**config.mk**
```make
export PLATFORM = ihp-sg13g2
export DESIGN_NAME = bram_stream_reader
export DESIGN_NICKNAME = d
export VERILOG_FILES = /design/src/rtl/bram_stream_reader.sv
export SDC_FILE = /design/constraint.sdc
export NUM_CORES = 1
export LEC_CHECK = 0
export BUFFER_PORTS_ARGS = -buffer_cell sg13g2_buf_4
export CAP_MARGIN = 20
export CORE_MARGIN = 18
export CORE_UTILIZATION = 30
export CTS_BUF_LIST = sg13g2_buf_8
export CTS_CLUSTER_SIZE = 7
export DETAILED_ROUTE_END_ITERATION = 8
export GPL_TIMING_DRIVEN = 0
export SYNTH_ARGS = -nofsm -noshare
export SYNTH_HDL_FRONTEND = slang
export SYNTH_SLANG_ARGS = --single-unit
```
**constraint.sdc**
```tcl
create_clock -name clka -period 1.8 [get_ports clka]
set_clock_uncertainty 0.15 [all_clocks]
set_input_delay 0.09 -clock clka [delete_from_list [all_inputs] [get_ports clka]]
set_output_delay 0.09 -clock clka [all_outputs]
set_load 0.1 [all_outputs]
```
**src/rtl/bram_stream_reader.sv**
```systemverilog
// bram_stream_reader: burst reader that walks a single-port BRAM from base_addr
// for len words and presents the data as a valid/ready stream through a
// 4-entry output FIFO. Issue is credit-limited so the FIFO can never overflow.
// Optional feature: define BRAM_STREAM_READER_LAST_EN to add the m_last port.
module bram_stream_reader #(
    parameter int unsigned DATA_WIDTH = 16,
    parameter int unsigned ADDR_WIDTH = 9
) (
    input  logic                  clka,
    input  logic                  rsta,
    input  logic                  start,
    input  logic [ADDR_WIDTH-1:0] base_addr,
    input  logic [ADDR_WIDTH:0]   len,
    output logic                  busy,
    output logic                  done,
    output logic                  bram_wea,
    output logic [ADDR_WIDTH-1:0] bram_addra,
    input  logic [DATA_WIDTH-1:0] bram_douta,
    output logic                  m_valid,
    input  logic                  m_ready,
    output logic [DATA_WIDTH-1:0] m_data
`ifdef BRAM_STREAM_READER_LAST_EN
    ,
    output logic                  m_last
`endif
);

    localparam int unsigned CNT_W      = ADDR_WIDTH + 1;
    localparam int unsigned FIFO_DEPTH = 4;
    localparam int unsigned PTR_W      = 2;
    localparam int unsigned OCC_W      = 3;

    typedef enum logic [1:0] {IDLE, RUN, DRAIN} state_t;

    state_t                state;
    logic [ADDR_WIDTH-1:0] rd_addr;
    logic [CNT_W-1:0]      rem;
    logic                  rd_v1;
    logic                  rd_v2;
    logic [DATA_WIDTH-1:0] fifo_mem [FIFO_DEPTH];
    logic [PTR_W-1:0]      wr_ptr;
    logic [PTR_W-1:0]      rd_ptr;
    logic [OCC_W-1:0]      occ;

    logic                  pop;
    logic                  push;
    logic                  issue;
    logic                  last_xfer;
    logic [3:0]            credit;

    assign bram_wea = 1'b0;
    assign m_valid  = (occ != '0);
    assign m_data   = fifo_mem[rd_ptr];

    // Handshake, credit check and end-of-burst detection
    always_comb begin
        pop       = m_valid && m_ready;
        push      = rd_v2;
        credit    = 4'(occ) + 4'(rd_v1) + 4'(rd_v2);
        issue     = (state == RUN) && (credit < (4'(FIFO_DEPTH) + 4'(pop)));
        last_xfer = (state == DRAIN) && pop && (occ == OCC_W'(1)) && !rd_v1 && !rd_v2;
    end

    // Control FSM, address issue, read pipeline and output FIFO
    always_ff @(posedge clka) begin
        if (rsta) begin
            state      <= IDLE;
            busy       <= 1'b0;
            done       <= 1'b0;
            bram_addra <= '0;
            rd_addr    <= '0;
            rem        <= '0;
            rd_v1      <= 1'b0;
            rd_v2      <= 1'b0;
            wr_ptr     <= '0;
            rd_ptr     <= '0;
            occ        <= '0;
            for (int i = 0; i < int'(FIFO_DEPTH); i++) begin
                fifo_mem[i] <= '0;
            end
        end else begin
            done <= 1'b0;
            case (state)
                IDLE: begin
                    if (start) begin
                        if (len == '0) begin
                            done <= 1'b1;
                        end else begin
                            rd_addr <= base_addr;
                            rem     <= len;
                            busy    <= 1'b1;
                            state   <= RUN;
                        end
                    end
                end
                RUN: begin
                    if (issue) begin
                        bram_addra <= rd_addr;
                        rd_addr    <= rd_addr + ADDR_WIDTH'(1);
                        rem        <= rem - CNT_W'(1);
                        if (rem == CNT_W'(1)) begin
                            state <= DRAIN;
                        end
                    end
                end
                DRAIN: begin
                    if (last_xfer) begin
                        done  <= 1'b1;
                        busy  <= 1'b0;
                        state <= IDLE;
                    end
                end
                default: state <= IDLE;
            endcase

            // BRAM samples the address one edge after issue; data lands one edge later
            rd_v1 <= issue;
            rd_v2 <= rd_v1;

            if (push) begin
                fifo_mem[wr_ptr] <= bram_douta;
                wr_ptr           <= wr_ptr + PTR_W'(1);
            end
            if (pop) begin
                rd_ptr <= rd_ptr + PTR_W'(1);
            end
            case ({push, pop})
                2'b10:   occ <= occ + OCC_W'(1);
                2'b01:   occ <= occ - OCC_W'(1);
                default: occ <= occ;
            endcase
        end
    end

`ifdef BRAM_STREAM_READER_LAST_EN
    logic [CNT_W-1:0] tx_left;

    assign m_last = m_valid && (tx_left == CNT_W'(1));

    // Words still to be transferred in the current burst
    always_ff @(posedge clka) begin
        if (rsta) begin
            tx_left <= '0;
        end else if ((state == IDLE) && start && (len != '0)) begin
            tx_left <= len;
        end else if (pop) begin
            tx_left <= tx_left - CNT_W'(1);
        end
    end
`endif

endmodule

```
==> results of run 1 <==
## final cells by class
cell class	instances	area, um^2	share of cell area, %
Clock inverter	5	27.2	0.205
Clock buffer	17	401	3.02
Buffer	42	726	5.46
Multi-Input combinational cell	347	4320	32.5
Tie cell	108	784	5.89
Timing Repair Buffer	120	1610	12.1
Inverter	35	192	1.45
Sequential cell	107	5240	39.4
## cells by family (layout without fill, tap and decap cells)
| group | count (synthesis) | after routing |
|---|---|---|
| other | 2 | 108 |
| and+or+nand+nor | 180 | 180 |
| AOI/OAI and AO/OA | 89 | 89 |
| buffers and inverters | 77 | 219 |
| muxes | 71 | 71 |
| DFF | 107 | 107 |
| xor gates and xnor gates | 7 | 7 |
## where the power goes
group          internal [uW]  switching [uW]
registers               3320            42.7
logic                    339             344
clock network            698             591
## worst max-delay path: cells and delay by family (launching register included)
family	cells	cell delay, ns
DFF	1	0.22
buffers and inverters	7	0.83
AOI/OAI and AO/OA	1	0.06
and+or+nand+nor	3	0.29
## timing repair
item / in CTS / in global routing
endpoints found under the setup margin: 18 / 11
hold endpoints to repair: 76 / 1
hold buffers: 27 / 1
pin swaps: 0 / 1
resized for setup: 5 / 3
setup buffers: 0 / 1
## sequential cells by signal, indices dropped and copies added, names as in the netlist, 2 cells and up, named ones only
name and flops:
fifo_mem 64, state 2, rd_addr 9, rem 10, wr_ptr 2, occ 3
rd_ptr 2, bram_addra 9
## per-stage QoR
stage | worst slack [ns] | total power [uW] | util, %
6_report | 0.111 | 5330 | 38.5
5_1_grt | 0.000804 | 5490 | 38.5
4_1_cts | 0.0393 | 5360 | 38.4
3_5_place_dp | -0.225 | 4030 | 35.9
3_3_place_gp | 0.356 | 4010 | 35.3
2_1_floorplan | 0.278 | 3840 | -
## synth_stat cells, types with 7 or more instances
master	count
dfrbpq_1	107
mux2_1	55
nor2b_1	55
inv_1	34
nor2_1	29
o21ai_1	26
a22oi_1	23
a21oi_1	19
nand2_1	19
buf_1	18
mux4_1	16
nand3_1	15
or2_1	13
buf_8	11
a21o_1	9
and2_1	8
nor3_1	8
buf_2	7
## routing by layer
metal	track usage, %	vias to the layer above	wire, um
Metal2	13.7	1874	11200
Metal3	9.33	58	9220
Metal1	-	2330	-
Metal4	0	0	236
Metal5	0	-	0
## cells in the final DEF, fill, tap and decap left out, types with 9 or more instances in the layout
master         count
mux4_1            16
buf_4             67
o21ai_1           26
nor2_1            29
inv_1             39
mux2_1            55
a21o_1             9
nor2b_1           55
a21oi_1           19
dlygate4sd3_1     27
or2_1             13
buf_1             40
tiehi            107
buf_8             28
a22oi_1           23
nand3_1           15
buf_2             11
nand2_1           19
dfrbpq_1         107
## how the worst max path moves through the flow
stage	startpoint	slack (ns)	endpoint
finish	state[0]	0.11	rd_addr[2]
CTS	flip-flop	0.04	m_data[13]
detailed placement	state[0]	-0.23	rd_addr[2]
global route	state[0]	0.0008	rd_addr[2]
global placement	push	0.36	fifo_mem[3][9]
floorplan	occ[0]	0.28	flip-flop
==> results.cfg, run 1 <==
[synthesis]
yosysSeqAreaShare_pct = 50.0
avgSynthCellArea_um2 = 19.7
muxShareOfSynthArea_pct = 15.3
synth_top_area_share_pct = 50.0
syn_area_um2 = 10500
synth_comb_area_leader = simple AND/OR/NAND/NOR gates
yosys.area.top_type = dfrbpq_1
ys_types = 43
synth_ff_type = dfrbpq_1
yosys.area_share.simple_pct = 15.8
yosys_warnings = 1
yosys-top-cells-area = dfrbpq_1, mux2_1, mux4_1
synth_xor_area_share_pct = 0.969
synthCells = 533
ys_seq_elements = 107
synth_compound_area_share_pct = 9.02

[sta]
holdWs_ns = 0.00601
period_share_pct = 93.8
hold_violations = 0
tightest_slew_ns = 0.387
slew_headroom_pct = 84.6
rsz0062_at_grt = false
drv_slew = 0
fin_setup_tns_ns = 0
clock.fmax_mhz = 592
setup_violations = 0
drv_fanout = 1
period_needed_ns = 1.69

[clock_network]
clock_sinks = 107
clk_pin_slew_ns = 0.04
cts_root_buffer = buf_8
numCtsBuffers = 17
cts_tree = done
cts.path.max_buffers = 2
h-tree-depth = 4
clock_latency_ns = 0.24

[die]
chipWidth_um = 223
taps = 0
fp.dieH_um = 223
start_util_pct = 30.3
dieArea_um2 = 49700
rows = 49
core_area_um2 = 34600
io_pins = 68

[layout]
diodes = 0
area_growth_pct = 26.8
design_area_um2 = 13300
drive_gt1_share_pct = 17.2
n_fill_cell = 2148
nets = 817
fin_cells = 781

[worst_setup_path]
worst_ep_arrival_time_ns = 1.64
r2r-end = rd_addr[2]
r2r-start = state[0]
path_max_fanout = 8
cp_common_cell = buf_2
crit_path_max_incr_delay_ns = 0.22
reg2reg_slack_ns = 0.11
worstSetupPathType = reg2reg
required_ns = 1.76
reg2reg_depth = 11
cp_slowest_cell = dfrbpq_1
end_kind = flip-flop
crit_path_cell_trace = buf_8 > buf_2 > nand2b_2 > buf_8 > buf_2 > buf_16 > buf_2 > nor2_2 > buf_4 > nand3_1 > o21ai_1
crit_path_start_kind = flip-flop

[status]
violations = max-fanout violations
status = complete, but fails checks

[detailed_routing]
viasPerCell = 5.46
totalWireLength_mm = 20.7
drt_iter0_drc = 242
firstDrtPassIters = 4
vias = 4262
drc = 0
wl_per_cell_um = 26.5
drtAntennaViolNets = 0

[run]
drv_cap = 0

[hold_path]
holdCritPathClass = in2reg
min_from = rsta
whs_path_depth = 5
holdPathEnd = rd_addr[4]

[placement]
dp_cells = 731
placedInstanceArea_um2 = 12400
dp_hpwl_mm = 16.0
io_buffers = 65
gp_congestion = 0.492

[global_route]
grt_remaining_overflow = 0
antenna_found_initial = 0
grt_max_degree = 17
grt_pass1_vias = 4601
track_usage_pct = 5.65
grt_pass1_wl_mm = 31.3

[pwr]
p_per_area_nw_per_um2 = 401
vdd_ir_drop_max_uv = 4650
power_leakage_uw = 1.41
Note: power is estimated with default switching activity, not from simulation.
==> inputs of run 2 (changes only) <==
- CORE_UTILIZATION: 30 -> 45
- PLACE_DENSITY: not set -> 0.65
- TNS_END_PERCENT: not set -> 30
==> run 2 against run 1 <==
Net effect: the flow still finishes with violations (max-fanout violations); highest routed layer is now Metal5; die area shrank 28%; first-iteration DRC count is 13% higher; cell area is 0.30% lower; utilization up 19 points; largest power group unchanged; critical endpoint is now m_data[6].
==> results.cfg, run 2 (synthesis results as in run 1) <==
[layout]
design_area_um2 = 13300
diodes = 0
area_growth_pct = 26.4
largest-register = fifo_mem
nets = 814
final_core_util_pct = 57.6
final_cell_mix = dfrbpq_1, tiehi, buf_4, nor2b_1, mux2_1
drive_gt1_share_pct = 17.2
largest_reg_flops = 64
fin_cells = 778
reg_top3 = fifo_mem: 64 flops, rem: 10 flops

[detailed_routing]
wl_metal2_mm = 11.4
drt_iter0_drc = 273
dr_wl_metal4_um = 546
totalWireLength_mm = 20.5
wl_per_cell_um = 26.4
vias = 4383
viasPerCell = 5.63
drc = 0
firstDrtPassIters = 5
highest_layer = Metal5
drtAntennaViolNets = 0
metal3_length_mm = 8.54

[die]
fp.dieH_um = 189
start_util_pct = 45.6
dieArea_um2 = 35600
taps = 0
io_pins = 68
chipWidth_um = 189
core_area_um2 = 23000
rows = 40

[worst_setup_path]
cp_common_cell = buf_2
crit_path_max_incr_delay_ns = 0.31
worstSetupPathType = reg2out
required_ns = 1.56
crit_path_start_kind = flip-flop
worst_ep_arrival_time_ns = 1.50
end_kind = output port
path_max_fanout = 8
crit_path_cell_trace = buf_2 > buf_2 > buf_2 > mux4_1 > buf_4
cp_slowest_cell = mux4_1

[clock_network]
cts.path.max_buffers = 2
h-tree-depth = 4
clock_sinks = 107
cts_root_buffer = buf_8
clock_latency_ns = 0.24
numCtsBuffers = 17
cts_tree = done
clk_pin_slew_ns = 0.04

[placement]
io_buffers = 65
dp_hpwl_mm = 15.8
placedInstanceArea_um2 = 12400
gp_congestion = 0.499
dp_cells = 731

[sta]
holdWs_ns = 0.00720
drv_fanout = 1
hold_violations = 0
fin_setup_tns_ns = 0
period_share_pct = 96.9
setup_violations = 0
period_needed_ns = 1.74
clock.fmax_mhz = 573
tightest_slew_ns = 0.396
rsz0062_at_grt = false
slew_headroom_pct = 84.2
drv_slew = 0

[global_route]
track_usage_pct = 7.94
grt_remaining_overflow = 0
grt_max_degree = 17
grt_pass1_vias = 4536
grt_pass1_wl_mm = 31.9
antenna_found_initial = 0

[status]
violations = max-fanout violations
status = complete, but fails checks

[pwr]
p_per_area_nw_per_um2 = 401
power_leakage_uw = 0.695
vdd_ir_drop_max_uv = 4170

[hold_path]
holdCritPathClass = in2reg

[run]
drv_cap = 0
## run 2: critical path: cells and delay by family, from the launching register on
kind                   cells  cell delay [ns]
DFF                        1             0.17
muxes                      1             0.31
buffers and inverters      4             0.78
## run 2: worst paths after layout
check	from	end	slack [ns]	depth (start not counted)
worst max-delay path	flip-flop	m_data[6]	0.06	5
worst min-delay path	base_addr[0]	rd_addr[0]	0.007	4
worst max register to register	occ[0]	bram_addra[5]	0.12	10
worst min register to register	bram_addra[0]	bram_addra[0]	0.15	2
## run 2: cell type report
cell class | count | area [um^2]
inverters | 35 | 192
tie cells | 108 | 784
fillers | 1234 | 9750
clock buffers | 17 | 401
clock inverters | 5 | 27.2
plain buffers | 42 | 726
flip-flops and latches | 107 | 5240
repair buffers | 117 | 1570
multi-input cells | 347 | 4320
## run 2: power breakdown
part	switching [uW]	internal (uW)
Clock	578	697
Combinational	345	337
Sequential	42.5	3320
## run 2: metrics by stage
stage / setup WS (ns) / power (uW)
2_1_floorplan: 0.278 / 3840
3_3_place_gp: 0.375 / 4010
3_5_place_dp: -0.216 / 4030
4_1_cts: 0.0102 / 5350
5_1_grt: 0.00268 / 5490
6_report: 0.0559 / 5320
## run 2: timing repair
action	in CTS	in global routing
gates resized for setup	4	4
endpoints found under the hold margin	76	0
endpoints found under the setup margin	20	16
hold buffers	25	0
setup buffers	0	0
## run 2: layer usage
metal   vias up  global-route usage, %
Metal1     2323                      -
Metal2     1946                   21.1
Metal3      112                   11.7
Metal4        2                      0
Metal5        -                      0
==> inputs of run 3 (changes only) <==
==> constraint.sdc (replaced) <==
create_clock -name clka -period 1.8 [get_ports clka]
set_clock_uncertainty 0.15 [all_clocks]
set_input_delay 0.36 -clock clka [delete_from_list [all_inputs] [get_ports clka]]
set_output_delay 0.36 -clock clka [all_outputs]
set_load 0.1 [all_outputs]
==> run 3 against run 2 <==
Net effect: sequential power is essentially flat; clock power barely moved; sequential share of layout area increased by 1.1 points; critical path type unchanged; final cell count fell by 3.3%; routed wire length fell by 0.53%; largest cell class unchanged; utilization down 1.5 points; count of clock-buffer cells in the layout unchanged; fmax increased by 3.0%; worst hold slack improved by 0.15 ns; the run still ends with max-fanout violations unresolved; register-to-register slack about the same; worst setup slack better by 0.051 ns.
==> results.cfg, run 3 (synthesis results as in run 1) <==
[worst_setup_path]
cp_slowest_cell = mux4_1
path_depth = 5
crit_path_start_kind = flip-flop
crit_path_cell_trace = buf_8 > buf_4 > buf_8 > mux4_1 > buf_8
worstSetupPathType = reg2out
reg2reg_depth = 10
worst_ep_arrival_time_ns = 1.18
required_ns = 1.29
crit_path_max_incr_delay_ns = 0.28
cp_top_family = buffers and inverters
critPathBufInv = 4
end_kind = output port
cp_common_cell = buf_8
path_max_fanout = 8

[layout]
largest_reg_flops = 64
final_core_util_pct = 56.1
area_growth_pct = 23.1
nets = 788
largest-register = fifo_mem
n_fill_cell = 1271
reg_top3 = fifo_mem: 64 flops, rem: 10 flops
final_common_cell = tiehi
drive_gt1_share_pct = 18.0
final_cell_mix = tiehi, dfrbpq_1, buf_4, nor2b_1, mux2_1
diodes = 0
fin_cells = 752

[sta]
tightest_slew_ns = 0.386
hold_violations = 0
slew_headroom_pct = 84.6
drv_fanout = 1
holdWs_ns = 0.153
rsz0062_at_grt = false
fin_ws_ns = 0.107
period_share_pct = 94.1
period_needed_ns = 1.69
setup_violations = 0
drv_slew = 0
clock.fmax_mhz = 591

[detailed_routing]
firstDrtPassIters = 5
drtAntennaViolNets = 0
drc = 0
wl_per_cell_um = 27.2
vias = 4296
totalWireLength_mm = 20.4
drt_iter0_drc = 281
viasPerCell = 5.71

[die]
rows = 40
io_pins = 68
start_util_pct = 45.6
chipWidth_um = 189
dieArea_um2 = 35600
taps = 0
core_area_um2 = 23000
fp.dieH_um = 189

[placement]
gp_congestion = 0.499
io_buffers = 65
dp_cells = 731
dpl_worst_slack_ns = -0.216
dp_hpwl_mm = 15.8

[clock_network]
clk_pin_slew_ns = 0.03
cts_tree = done
clock_sinks = 107
numCtsBuffers = 17
clock_latency_ns = 0.24
cts.path.max_buffers = 2
cts_root_buffer = buf_8
h-tree-depth = 4

[run]
drv_cap = 0

[hold_path]
holdCritPathClass = reg2reg
whs_path_depth = 2

[pwr]
vdd_ir_drop_max_uv = 4170
total_power_uw = 5290
p_per_area_nw_per_um2 = 410
power_leakage_uw = 0.708

[global_route]
grt_remaining_overflow = 0
grt_pass1_vias = 4448
antenna_found_initial = 0
track_usage_pct = 7.87
grt_max_degree = 17
grt_pass1_wl_mm = 31.5

[status]
status = complete, but fails checks
violations = max-fanout violations
[run 3: cell count changes in the layout (fill, tap and decap cells not counted), sizes merged]
cell and change:
dlygate4sd3 -25, buf -1
[run 3: path summary, 6_finish.rpt]
path / start / slack (ns) / end
max: flip-flop / 0.11 / m_data[6]
min: bram_addra[0] / 0.15 / bram_addra[0]
max reg2reg: occ[0] / 0.12 / bram_addra[5]
min reg2reg: bram_addra[0] / 0.15 / bram_addra[0]
[run 3: through the flow]
stage | setup TNS, ns | cell area (um^2)
4_1_cts | 0 | 12900
3_5_place_dp | -7.15 | 12400
2_1_floorplan | 0 | 11300
3_3_place_gp | 0 | 12200
6_report | 0 | 12900
5_1_grt | 0 | 12900
[run 3: final cells by class]
| cell class | instances | area, um^2 | share of cell area [%] |
|---|---|---|---|
| inverters | 35 | 192 | 1.49 |
| clock buffers | 17 | 401 | 3.11 |
| repair buffers | 92 | 1210 | 9.36 |
| flip-flops and latches | 107 | 5240 | 40.6 |
| tie cells | 108 | 784 | 6.07 |
| multi-input cells | 347 | 4320 | 33.4 |
| plain buffers | 41 | 738 | 5.72 |
| clock inverters | 5 | 27.2 | 0.211 |
[run 3: power breakdown]
part,internal (uW),switching (uW)
logic,313,338
clock network,698,581
registers,3320,43.8
[run 3: per-layer routing]
metal / GRT usage, % / routed length [um] / up-vias
Metal2: 20.7 / 11200 / 1904
Metal5: 0 / 47 / -
Metal3: 11.8 / 8540 / 115
Metal1: - / - / 2270
Metal4: 0 / 597 / 7
[run 3: tightest hold or removal path: stages, from the launching register on]
cell and delay [ns]:
dfrbpq_1 0.18, nand2_1 0.04, a21oi_1 0.05
[run 3: timing repair]
| item | CTS | global route |
|---|---|---|
| setup buffers | 0 | 0 |
| endpoints found under the setup margin | 20 | 14 |
| pin swaps | 0 | 0 |
| hold buffers | 0 | 0 |
| resized for setup | 10 | 8 |
| endpoints found under the hold margin | 0 | 0 |
